--- src/rtl/mmio_pkg.sv ---
// Shared types and constants for the memory-mapped UART transmitter.
// Holds the TX FSM state encoding, the status bit layout and the register offsets.
package mmio_pkg;

    typedef enum logic [1:0] {
        IDLE  = 2'd0,
        START = 2'd1,
        DATA  = 2'd2,
        STOP  = 2'd3
    } tx_state_t;

    localparam int STAT_BUSY  = 0;
    localparam int STAT_EMPTY = 1;
    localparam int STAT_FULL  = 2;
    localparam int STAT_OVF   = 3;

    localparam logic [31:0] STAT_OFFSET = 32'd4;

    function automatic logic [31:0] status_word(input logic busy, input logic empty,
                                                input logic full, input logic ovf);
        logic [31:0] w;
        w            = '0;
        w[STAT_BUSY]  = busy;
        w[STAT_EMPTY] = empty;
        w[STAT_FULL]  = full;
        w[STAT_OVF]   = ovf;
        return w;
    endfunction

endpackage

--- src/rtl/mmio_uart_tx_fifo.sv ---
// Synchronous FIFO with binary pointers and an explicit occupancy count.
// A push while full is accepted only when a pop frees the slot in the same cycle.
module sync_fifo #(
    parameter int WIDTH = 8,
    parameter int DEPTH = 8
) (
    input  logic             clk,
    input  logic             reset,
    input  logic             push,
    input  logic             pop,
    input  logic [WIDTH-1:0] din,
    output logic [WIDTH-1:0] dout,
    output logic             full,
    output logic             empty
);

    localparam int AW = $clog2(DEPTH);

    logic [WIDTH-1:0] mem [DEPTH];
    logic [AW-1:0]    wptr;
    logic [AW-1:0]    rptr;
    logic [AW:0]      count;
    logic             do_push;
    logic             do_pop;

    assign full    = (count == (AW+1)'(DEPTH));
    assign empty   = (count == '0);
    assign do_pop  = pop & ~empty;
    assign do_push = push & (~full | do_pop);
    assign dout    = mem[rptr];

    always_ff @(posedge clk) begin
        if (!reset) begin
            wptr  <= '0;
            rptr  <= '0;
            count <= '0;
        end else begin
            if (do_push) wptr <= wptr + 1'b1;
            if (do_pop)  rptr <= rptr + 1'b1;
            case ({do_push, do_pop})
                2'b10:   count <= count + 1'b1;
                2'b01:   count <= count - 1'b1;
                default: count <= count;
            endcase
        end
    end

    // Storage needs no reset: the count alone defines which entries are valid.
    always_ff @(posedge clk) begin
        if (do_push) mem[wptr] <= din;
    end

endmodule

--- src/rtl/mmio_uart_tx.sv ---
// UART transmitter on the core's data-memory bus: TX data and status registers,
// an 8N1 serializer draining a byte FIFO, and pass-through for all other addresses.
module mmio_uart_tx
    import mmio_pkg::*;
#(
    parameter logic [31:0] BASE_ADDR  = 32'h0000_0400,
    parameter int          DIVISOR    = 5208,
    parameter int          FIFO_DEPTH = 8
) (
    input  logic        clk,
    input  logic        reset,
    input  logic        memwrite,
    input  logic        bytemode,
    input  logic [31:0] aluout,
    input  logic [31:0] writedata,
    input  logic [31:0] memreaddata,
    output logic        memwrite_mem,
    output logic [31:0] readdata,
    output logic        txd,
    output logic        tx_busy
);

    localparam int          CW          = $clog2(DIVISOR);
    localparam logic [CW-1:0] BAUD_RELOAD = CW'(DIVISOR - 1);
    localparam logic [29:0] DATA_WORD   = BASE_ADDR[31:2];
    localparam logic [29:0] STAT_WORD   = DATA_WORD + STAT_OFFSET[31:2];

    logic        hit_data;
    logic        hit_stat;
    logic        hit;
    logic        data_wr;
    logic        stat_wr;

    logic [7:0]  fifo_dout;
    logic        full;
    logic        empty;
    logic        pop;
    logic        overflow;

    tx_state_t   state, state_n;
    logic [CW-1:0] baud, baud_n;
    logic [2:0]  bit_idx, bit_idx_n;
    logic [7:0]  shift, shift_n;
    logic        txd_n;
    logic        bit_end;
    logic        fsm_busy;
    logic [31:0] status;

    // Byte-lane and width information is irrelevant to these registers.
    logic        unused_bits;
    assign unused_bits = ^{bytemode, aluout[1:0], writedata[31:8]};

    assign hit_data     = (aluout[31:2] == DATA_WORD);
    assign hit_stat     = (aluout[31:2] == STAT_WORD);
    assign hit          = hit_data | hit_stat;
    assign data_wr      = memwrite & hit_data;
    assign stat_wr      = memwrite & hit_stat;
    assign memwrite_mem = memwrite & ~hit;

    sync_fifo #(
        .WIDTH (8),
        .DEPTH (FIFO_DEPTH)
    ) u_fifo (
        .clk   (clk),
        .reset (reset),
        .push  (data_wr),
        .pop   (pop),
        .din   (writedata[7:0]),
        .dout  (fifo_dout),
        .full  (full),
        .empty (empty)
    );

    always_ff @(posedge clk) begin
        if (!reset) begin
            overflow <= 1'b0;
        end else if (stat_wr && writedata[STAT_OVF]) begin
            overflow <= 1'b0;
        end else if (data_wr && full && !pop) begin
            overflow <= 1'b1;
        end
    end

    assign fsm_busy = (state != IDLE);
    assign tx_busy  = fsm_busy | ~empty;
    assign status   = status_word(fsm_busy, empty, full, overflow);

    always_comb begin
        readdata = memreaddata;
        if (hit_stat)      readdata = status;
        else if (hit_data) readdata = '0;
    end

    always_ff @(posedge clk) begin
        if (!reset) begin
            state   <= IDLE;
            baud    <= '0;
            bit_idx <= '0;
            shift   <= '0;
            txd     <= 1'b1;
        end else begin
            state   <= state_n;
            baud    <= baud_n;
            bit_idx <= bit_idx_n;
            shift   <= shift_n;
            txd     <= txd_n;
        end
    end

    assign bit_end = (baud == '0);

    always_comb begin
        state_n   = state;
        baud_n    = baud;
        bit_idx_n = bit_idx;
        shift_n   = shift;
        pop       = 1'b0;
        case (state)
            IDLE: begin
                if (!empty) begin
                    pop     = 1'b1;
                    shift_n = fifo_dout;
                    baud_n  = BAUD_RELOAD;
                    state_n = START;
                end
            end
            START: begin
                if (bit_end) begin
                    baud_n    = BAUD_RELOAD;
                    bit_idx_n = '0;
                    state_n   = DATA;
                end else begin
                    baud_n = baud - 1'b1;
                end
            end
            DATA: begin
                if (bit_end) begin
                    baud_n  = BAUD_RELOAD;
                    shift_n = {1'b0, shift[7:1]};
                    if (bit_idx == 3'd7) state_n   = STOP;
                    else                 bit_idx_n = bit_idx + 1'b1;
                end else begin
                    baud_n = baud - 1'b1;
                end
            end
            STOP: begin
                // Chain straight into the next start bit so queued frames have no gap.
                if (bit_end) begin
                    if (!empty) begin
                        pop     = 1'b1;
                        shift_n = fifo_dout;
                        baud_n  = BAUD_RELOAD;
                        state_n = START;
                    end else begin
                        state_n = IDLE;
                    end
                end else begin
                    baud_n = baud - 1'b1;
                end
            end
            default: state_n = IDLE;
        endcase
    end

    // txd is registered from the next-state view so the pin never glitches.
    always_comb begin
        txd_n = 1'b1;
        case (state_n)
            START:   txd_n = 1'b0;
            DATA:    txd_n = shift_n[0];
            default: txd_n = 1'b1;
        endcase
    end

endmodule
--- config.mk ---
export PLATFORM = ihp-sg13g2
export DESIGN_NAME = mmio_uart_tx
export DESIGN_NICKNAME = d
export VERILOG_FILES = /design/src/rtl/mmio_pkg.sv /design/src/rtl/mmio_uart_tx_fifo.sv /design/src/rtl/mmio_uart_tx.sv
export SDC_FILE = /design/constraint.sdc
export NUM_CORES = 1
export LEC_CHECK = 0
export BUFFER_PORTS_ARGS = -buffer_cell sg13g2_buf_2
export CAP_MARGIN = 25
export CORE_ASPECT_RATIO = 0.7
export CORE_UTILIZATION = 35
export DETAILED_ROUTE_END_ITERATION = 8
export PLACE_DENSITY = 0.52
export RECOVER_POWER = 25
export SLEW_MARGIN = 20
export SYNTH_ARGS = -nofsm -noshare
export SYNTH_HDL_FRONTEND = slang
export SYNTH_SLANG_ARGS = --single-unit
export TNS_END_PERCENT = 20
--- constraint.sdc ---
create_clock -name clk -period 2 [get_ports clk]
set_input_delay 0.1 -clock clk [delete_from_list [all_inputs] [get_ports clk]]
set_output_delay 0.1 -clock clk [all_outputs]
set_load 0.01 [all_outputs]
==> results of run 1 <==
## kinds of logic after synthesis
kind of cell	after synthesis	share of synthesized area (%)
AO/OA/AOI/OAI	74	7.60
XOR/XNOR	7	1.01
buffers and inverters	63	5.24
flip-flops	105	51.2
multiplexers	91	19.6
other	1	0.0723
AND/OR/NAND/NOR	161	15.2
## state kept, by name, summed over array words and instances, names as in the netlist, named ones only
| signal | flops |
|---|---|
| baud | 13 |
| state | 2 |
| u_fifo.wptr | 3 |
| shift | 8 |
| bit_idx | 3 |
| overflow | 1 |
| u_fifo.count | 4 |
| u_fifo.rptr | 3 |
| u_fifo.mem | 64 |
| txd | 1 |
## Yosys cell counts (all sizes together)
cell type / count / area (sq um)
and3: 2 / 25.4
buf: 47 / 439
mux2: 75 / 1360
xnor2: 3 / 43.5
inv: 16 / 87.1
nor2b: 2 / 18.1
nor4: 14 / 229
nor3: 11 / 114
or4: 2 / 29.0
and2: 34 / 308
or3: 2 / 25.4
nand2: 22 / 163
nand2b: 8 / 72.6
nor2: 37 / 269
dfrbpq: 105 / 5140
nand3: 11 / 99.8
nand4: 12 / 131
mux4: 16 / 610
xor2: 4 / 58.1
a21o: 2 / 25.4
or2: 2 / 18.1
o21ai: 22 / 200
a22oi: 17 / 184
a221oi: 8 / 116
nand3b: 2 / 25.4
tiehi: 1 / 7.26
a21oi: 25 / 238
## through the flow
stage	hold slack [ps]	instances	worst slack, ps
after detailed placement	295	701	139
final	29.9	726	188
after global routing	16.8	726	13.3
after CTS	15.1	726	128
after global placement	287	701	186
after floorplan	179	606	444
## critical path: cells and delay by family (launching register included)
| kind | cells | cell delay (ps) |
|---|---|---|
| AO/OA/AOI/OAI | 2 | 450 |
| AND/OR/NAND/NOR | 3 | 600 |
| multiplexers | 1 | 200 |
| buffers and inverters | 1 | 210 |
| flip-flops | 1 | 210 |
## routing by layer
metal   part of all wire (%)  vias up  GRT usage [%]
Metal3                    53       49           11.5
Metal2                    46     1851           13.1
Metal4                   1.4        0              0
Metal5                     0        -              0
Metal1                     -     2223              -
## power by group through the flow
| stage | logic (W) | registers (W) | clock network [W] |
|---|---|---|---|
| 2_1_floorplan | 0.000973 | 0.00316 | 0 |
| 3_3_place_gp | 0.00123 | 0.00323 | 0 |
| 3_5_place_dp | 0.00124 | 0.00324 | 0 |
| 4_1_cts | 0.00124 | 0.00321 | 0.00187 |
| 5_1_grt | 0.00137 | 0.00322 | 0.00195 |
| 6_report | 0.00123 | 0.00321 | 0.00183 |
## what timing repair did
item / 4_1_cts / 5_1_grt
resized for setup: 0 / 0
hold buffers: 1 / 0
hold endpoints to repair: 1 / 0
## layout make-up
type | instances | area share, %
tie | 105 | 6.16
inverter | 16 | 0.704
multi-input combinational | 333 | 35.2
clock buffer | 17 | 6.06
clock inverter | 7 | 0.308
timing repair buffer | 143 | 10.0
sequential | 105 | 41.6
## path summary, 6_finish.rpt
path                           end  slack (ps)  depth (start not counted)
setup reg to reg  u_fifo.mem[3][7]         190                          7
hold reg to reg           shift[4]         300                          2
setup / recovery  u_fifo.mem[3][7]         190                          7
hold / removal            overflow          30                          3
==> out/qor.yml, run 1 <==
outcome:
  status: "finished with violations"
  violations: "max-fanout violations"
clock_tree:
  cts_tree: "built"
  clock-sinks: 105
  cts-root-buf: "buf_8"
  clk_pin_slew_ps: 30
  cts.path.max_buffers: 2
  htree_num_levels: 4
  cts_setup_buffers: 0
  clk_latency_ps: 300
  cts_buffers: 17
global_route:
  track_usage_pct: 6.12
  overflow: 0
  grt_max_degree: 17
  grt_pass1_wl_um: 29400
  antenna_found_initial: 0
  grt_pass1_vias: 4418
min_path:
  hold_class: "in2reg"
  worstHoldStart: "memwrite"
sta:
  fin_crit_sh_pct: 90.6
  min_period_ps: 1810
  drv_fanout: 1
  tightest_slew_ps: 548
  setup_viol: 0
  maxSlewViolCount: 0
  fin_skew_ps: 3.66
  rsz0062_at_grt: "no"
  relSlewSlack_pct: 78.1
  hold_violations: 0
  tns_ps: 0
  clock.fmax_mhz: 552
route:
  drtAntennaViolNets: 0
  vias: 4123
  drt-total-wl_um: 19500
  vias_per_cell: 5.68
  wl_metal2_um: 8970
  post_drt_wl_per_cell_um: 26.9
  drc_errors: 0
  wl_metal4_um: 270
  firstDrtPassIters: 4
  first_iter_violations: 153
  metal3_length_um: 10300
final_layout:
  seqCellArea_sq_um: 5140
  final_cell_mix: "105 x dfrbpq_1, 105 x tiehi, 96 x buf_2, 75 x mux2_1, 45 x buf_1"
  nNetsFinal: 821
  num_antenna_cells: 0
  drive_above_1_share_pct: 17.2
  syn_to_final_growth_pct: 23.2
  utilization_pct: 43.8
  multiInputGateArea_sq_um: 4360
  n_fill_cell: 1661
  final_cell_area_sq_um: 12400
die:
  fp-row-count: 37
  die_area_sq_um: 42000
  coreArea_sq_um: 28300
  taps: 0
  io_pins: 135
  initial_core_util_pct: 35.5
  die_h_um: 177
  die_width_um: 237
place:
  io_buffers: 107
  place_area_sq_um: 11600
  hpwl_um: 15000
  gp_congestion: 0.454
worst_setup_path:
  crit_start: "baud[0]"
  cp_cell_sequence: "nor4_2, nand3_1, o21ai_1, o21ai_1, nor4_2, buf_2, mux2_1"
  worst_setup_path_start_kind: "register"
  regToRegStartpoint: "baud[0]"
  slowest_delay_ps: 290
  endpoint_kind: "register"
  critPathArrivalTime_ps: 1990
  cp.required_ps: 2180
  cpMaxStageDelayCell: "nor4_2"
  setup.worst_path.class: "reg2reg"
  cp_max_fo: 8
pwr:
  power_w: 0.00626
  ir_worst_vdd_uv: 9330
  p_leak_nw: 1060
  combPwrFrac_pct: 19.6
  power_density_nw_per_um2: 506
  p_sw_share_pct: 23.3
  p_int_w: 0.00480
  pwr-share-seq_pct: 51.2
  clock_power_share_pct: 29.2
  p_switching_w: 0.00146
synth:
  syn_inst: 502
  ys_types: 34
  seq_area_frac_synth_pct: 51.2
  synth.avg_cell_area_sq_um: 20.0
  ys_warn_count: 1
  synth-seq-cells: 105
  syn_area_sq_um: 10000
flow_run:
  max_cap_violations: 0
No activity file was read; power rests on OpenSTA's default activity.
==> inputs of run 2 (changes only) <==
--- a/config.mk
+++ b/config.mk
@@ -8,9 +8,10 @@
 export BUFFER_PORTS_ARGS = -buffer_cell sg13g2_buf_2
 export CAP_MARGIN = 25
 export CORE_ASPECT_RATIO = 0.7
-export CORE_UTILIZATION = 35
+export CORE_UTILIZATION = 25
 export DETAILED_ROUTE_END_ITERATION = 8
-export PLACE_DENSITY = 0.52
+export GPL_ROUTABILITY_DRIVEN = 1
+export PLACE_DENSITY = 0.39
 export RECOVER_POWER = 25
 export SLEW_MARGIN = 20
 export SYNTH_ARGS = -nofsm -noshare
==> run 2 against run 1 <==
  * The run still ends with max-fanout violations unresolved
  * Routed wire length is 6.7% higher
  * Critical endpoint is now u_fifo.mem[3][1]
  * First-iteration DRC count is 3.3% higher
  * Register-to-register slack improved by 90 ps
  * Non-clock buffer count increased by 1
  * Critical path type unchanged
  * Power is 0.46% higher
  * Die area is 33% higher
==> out/qor.yml, run 2 (synthesis results as in run 1) <==
outcome:
  status: "finished with violations"
  violations: "max-fanout violations"
worst_setup_path:
  slowest_delay_ps: 240
  r2r-end: "u_fifo.mem[3][1]"
  endpoint_kind: "register"
  cp.required_ps: 2180
  reg2reg_slack_ps: 280
  setup.worst_path.class: "reg2reg"
  cpMaxStageDelayCell: "nor3_1"
  cp_max_fo: 8
  worst_setup_path_start_kind: "register"
  regToRegStartpoint: "baud[8]"
  cp_cell_sequence: "nor3_1, nand3_1, o21ai_1, o21ai_1, nor4_2, buf_2, mux2_1"
  path_common_cell: "o21ai_1"
  worstRegToRegCells: 7
  critPathArrivalTime_ps: 1910
die:
  die_area_sq_um: 55600
  die_width_um: 275
  taps: 0
  initial_core_util_pct: 25.8
  fp-row-count: 43
  coreArea_sq_um: 38900
  io_pins: 135
  die_h_um: 203
pwr:
  power_density_nw_per_um2: 508
  ir_worst_vdd_uv: 10100
  p_leak_nw: 1720
route:
  first_iter_violations: 158
  drc_errors: 0
  vias_per_cell: 5.66
  drtAntennaViolNets: 0
  vias: 4112
  drt-total-wl_um: 20800
  post_drt_wl_per_cell_um: 28.6
  firstDrtPassIters: 5
sta:
  clock.fmax_mhz: 580
  relSlewSlack_pct: 79.1
  setup_viol: 0
  min_period_ps: 1720
  fin_skew_ps: 5.20
  maxSlewViolCount: 0
  drv_fanout: 1
  fin_crit_sh_pct: 86.2
  rsz0062_at_grt: "no"
  tightest_slew_ps: 525
  tns_ps: 0
  hold_violations: 0
final_layout:
  largest_reg_flops: 64
  top_regs: "u_fifo.mem (64), baud (13), shift (8)"
  final_cell_mix: "105 x dfrbpq_1, 105 x tiehi, 99 x buf_2, 75 x mux2_1, 41 x buf_1"
  drive_above_1_share_pct: 17.7
  nNetsFinal: 822
  utilization_pct: 31.9
  layout.cells.non_filler: 727
  num_antenna_cells: 0
  top_register: "u_fifo.mem"
  syn_to_final_growth_pct: 23.4
global_route:
  track_usage_pct: 5.04
  overflow: 0
  grt_max_degree: 17
  grt_pass1_vias: 4408
  grt_pass1_wl_um: 32000
  antenna_found_initial: 0
clock_tree:
  clk_latency_ps: 300
  cts_setup_buffers: 0
  htree_num_levels: 4
  cts-root-buf: "buf_8"
  cts.path.max_buffers: 2
  cts_buffers: 17
  cts_tree: "built"
  ctsHoldBuffers: 2
  clock-sinks: 105
  post_cts_resized: 0
  clk_pin_slew_ps: 30
min_path:
  hold_class: "in2reg"
  holdPathEnd: "u_fifo.mem[1][7]"
  hold_path_depth: 2
  worstHoldStart: "writedata[7]"
place:
  placed_cells: 701
  gp_congestion: 0.630
  hpwl_um: 16200
  io_buffers: 107
flow_run:
  max_cap_violations: 0
==> run 2: changes by cell type in the layout (fill, tap and decap cells not counted) <==
cell	change
dlygate4sd3_1	+1
buf_1	-4
buf_4	+2
buf_8	-1
buf_2	+3
==> run 2: worst max path at each step <==
stage | startpoint | endpoint | slack, ps | cells past startpoint
after global placement | aluout[17] | u_fifo.mem[3][0] | 160 | 8
final | baud[8] | u_fifo.mem[3][1] | 280 | 7
after CTS | baud[0] | u_fifo.mem[7][2] | 220 | 7
after global routing | baud[8] | u_fifo.mem[3][1] | 60 | 7
after floorplan | baud[0] | u_fifo.mem[1][3] | 440 | 10
after detailed placement | aluout[20] | u_fifo.mem[7][2] | 130 | 8
==> run 2: worst max-delay path, delay by kind of cell, from the launching register on <==
family	cells	cell delay [ps]
flip-flops	1	190
buffers and inverters	1	220
multiplexers	1	200
AO/OA/AOI/OAI	2	430
AND/OR/NAND/NOR	3	560
==> run 2: power by group <==
group	total (W)	switching [W]	internal, W
Clock	0.00184	0.000630	0.00121
Combinational	0.00124	0.000710	0.000528
Sequential	0.00321	0.000136	0.00308
==> run 2: layer usage <==
metal   share of wire (%)  wire length, um  vias to the layer above  global-route usage [%]
Metal3                 52            10900                       41                    9.47
Metal1                  -                -                     2228                       -
Metal2                 47             9730                     1841                    10.8
Metal4               0.73              151                        2                       0
Metal5              0.034                7                        -                       0
==> run 2: metrics by stage <==
step	hold slack [ps]	power [W]	setup WS [ps]	instance area (sq um)
2_1_floorplan	179	0.00413	444	10800
3_3_place_gp	287	0.00451	155	11600
3_5_place_dp	291	0.00450	126	11600
4_1_cts	19.5	0.00637	217	12400
5_1_grt	27.1	0.00659	63.3	12400
6_report	49.5	0.00629	276	12400
==> run 2: cell type report <==
type	count	area, sq um
fillers	2501	26500
flip-flops and latches	105	5140
multi-input cells	333	4360
repair buffers	144	1260
tie cells	105	762
clock buffers	17	749
inverters	16	87.1
clock inverters	7	38.1
==> inputs of run 3 (changes only) <==
--- a/config.mk
+++ b/config.mk
@@ -9,6 +9,7 @@
 export CAP_MARGIN = 25
 export CORE_ASPECT_RATIO = 0.7
 export CORE_UTILIZATION = 25
+export CTS_BUF_LIST = sg13g2_buf_4
 export DETAILED_ROUTE_END_ITERATION = 8
 export GPL_ROUTABILITY_DRIVEN = 1
 export PLACE_DENSITY = 0.39
==> run 3 against run 2 <==
  * The flow still finishes with violations (max-fanout violations)
  * Combinational power barely moved
  * Global-route usage about the same
  * Sequential share of layout area up 1.5 points
  * Count of clock-buffer cells in the layout stayed put
  * Worst setup slack improved by 5.7 ps
  * Critical path depth did not move
  * Non-clock buffer count up 5
  * Register-to-register slack about the same
  * Via count increased by 0.54%
  * Power shrank 17%
  * Largest cell class unchanged
==> out/qor.yml, run 3 (synthesis results as in run 1) <==
sta:
  tightest_slew_ps: 536
  maxSlewViolCount: 0
  min_period_ps: 1720
  setup_slack_ps: 282
  tns_ps: 0
  drv_fanout: 1
  hold_violations: 0
  setup_viol: 0
  relSlewSlack_pct: 78.6
  clock.fmax_mhz: 582
  rsz0062_at_grt: "no"
  fin_crit_sh_pct: 85.9
  fin_skew_ps: 17.8
worst_setup_path:
  setup.worst_path.class: "reg2reg"
  r2r-end: "u_fifo.mem[3][0]"
  endpoint_kind: "register"
  worst_setup_path_start_kind: "register"
  cp_max_fo: 8
  regToRegStartpoint: "baud[0]"
  cpMaxStageDelayCell: "o21ai_1"
  reg2reg_slack_ps: 280
  cp.required_ps: 2190
  critPathArrivalTime_ps: 1910
  slowest_delay_ps: 250
  worstRegToRegCells: 7
  crit_family: "simple AND/OR/NAND/NOR gates"
  cp_cell_sequence: "nor4_2, nand3_1, o21ai_1, o21ai_1, nor4_2, buf_2, mux2_1"
  critPathBufInv: 1
final_layout:
  top_register: "u_fifo.mem"
  num_antenna_cells: 0
  final_cell_mix: "105 x dfrbpq_1, 105 x tiehi, 98 x buf_2, 75 x mux2_1, 42 x buf_1"
  largest_reg_flops: 64
  syn_to_final_growth_pct: 19.2
  nNetsFinal: 827
  layout.cells.non_filler: 732
  top_regs: "u_fifo.mem (64), baud (13), shift (8)"
  drive_above_1_share_pct: 17.5
  utilization_pct: 30.8
  seqCellArea_sq_um: 5140
  multiInputGateArea_sq_um: 4360
  n_fill_cell: 2545
pwr:
  ir_worst_vdd_uv: 3240
  power_w: 0.00524
  power_density_nw_per_um2: 438
  p_leak_nw: 1730
flow_run:
  max_cap_violations: 0
global_route:
  overflow: 0
  track_usage_pct: 4.99
  grt_max_degree: 17
  antenna_found_initial: 0
  grt_pass1_vias: 4401
  grt_pass1_wl_um: 31800
clock_tree:
  cts_buffers: 17
  clk_pin_slew_ps: 50
  htree_num_levels: 4
  cts_tree: "built"
  ctsHoldBuffers: 2
  clk_latency_ps: 310
  cts_setup_buffers: 0
  clock-sinks: 105
  cts.path.max_buffers: 2
  post_cts_resized: 0
  cts-root-buf: "buf_4"
die:
  io_pins: 135
  initial_core_util_pct: 25.8
  coreArea_sq_um: 38900
  taps: 0
  die_area_sq_um: 55600
  fp-row-count: 43
  die_width_um: 275
  die_h_um: 203
place:
  placed_cells: 701
  place_ws_ps: 126
  gp_congestion: 0.630
  io_buffers: 107
  hpwl_um: 16200
route:
  first_iter_violations: 149
  vias: 4134
  drt-total-wl_um: 20800
  post_drt_wl_per_cell_um: 28.4
  vias_per_cell: 5.65
  drc_errors: 0
  firstDrtPassIters: 4
  drtAntennaViolNets: 0
min_path:
  holdPathEnd: "u_fifo.mem[1][7]"
  hold_class: "in2reg"
  hold_path_depth: 2
  worstHoldStart: "writedata[7]"
outcome:
  violations: "max-fanout violations"
  status: "finished with violations"
==> run 3: cell types whose count changed in the layout (fill, tap and decap cells not counted) <==
cell           previous run  this run
dlygate4sd3_1             2         7
buf_16                   16         0
buf_4                     2        19
buf_1                    41        42
buf_8                     1         0
buf_2                    99        98
==> run 3: final cells by class <==
cell class | instances | share of cell area, %
Clock buffer | 17 | 2.06
Inverter | 16 | 0.727
Multi-Input combinational cell | 333 | 36.4
Timing Repair Buffer | 149 | 11.2
Clock inverter | 7 | 0.318
Tie cell | 105 | 6.37
Sequential cell | 105 | 43.0
==> run 3: metrics by stage <==
step                      hold slack, ps  instance area (sq um)
final                               38.6                  12000
after global routing               0.634                  12000
after CTS                           16.9                  11900
after detailed placement             291                  11600
after global placement               287                  11600
after floorplan                      179                  10800
==> run 3: worst register-to-register path: stages, from the launching register on <==
cell,delay (ps)
dfrbpq_1,230
nor4_2,210
nand3_1,140
o21ai_1,200
o21ai_1,250
nor4_2,160
buf_2,220
mux2_1,210
==> run 3: power breakdown <==
| group | internal [W] | switching (W) | total [W] |
|---|---|---|---|
| clock | 0.000322 | 0.000477 | 0.000800 |
| sequential | 0.00306 | 0.000136 | 0.00319 |
| combinational | 0.000533 | 0.000711 | 0.00124 |
| total | 0.00391 | 0.00132 | 0.00524 |
==> run 3: layer usage <==
| layer | GRT usage, % | vias up | wire (um) |
|---|---|---|---|
| Metal5 | 0 | - | 0 |
| Metal4 | 0 | 0 | 251 |
| Metal3 | 9.56 | 38 | 11000 |
| Metal2 | 10.4 | 1860 | 9550 |
| Metal1 | - | 2236 | - |
==> run 3: worst max-delay path by stage <==
stage,start,to,slack (ps),depth (start not counted)
floorplan,baud[0],u_fifo.mem[1][3],440,10
global placement,aluout[17],u_fifo.mem[3][0],160,8
detailed placement,aluout[20],u_fifo.mem[7][2],130,8
CTS,baud[0],u_fifo.mem[7][2],210,7
global route,baud[0],u_fifo.mem[3][0],50,7
finish,baud[0],u_fifo.mem[3][0],280,7
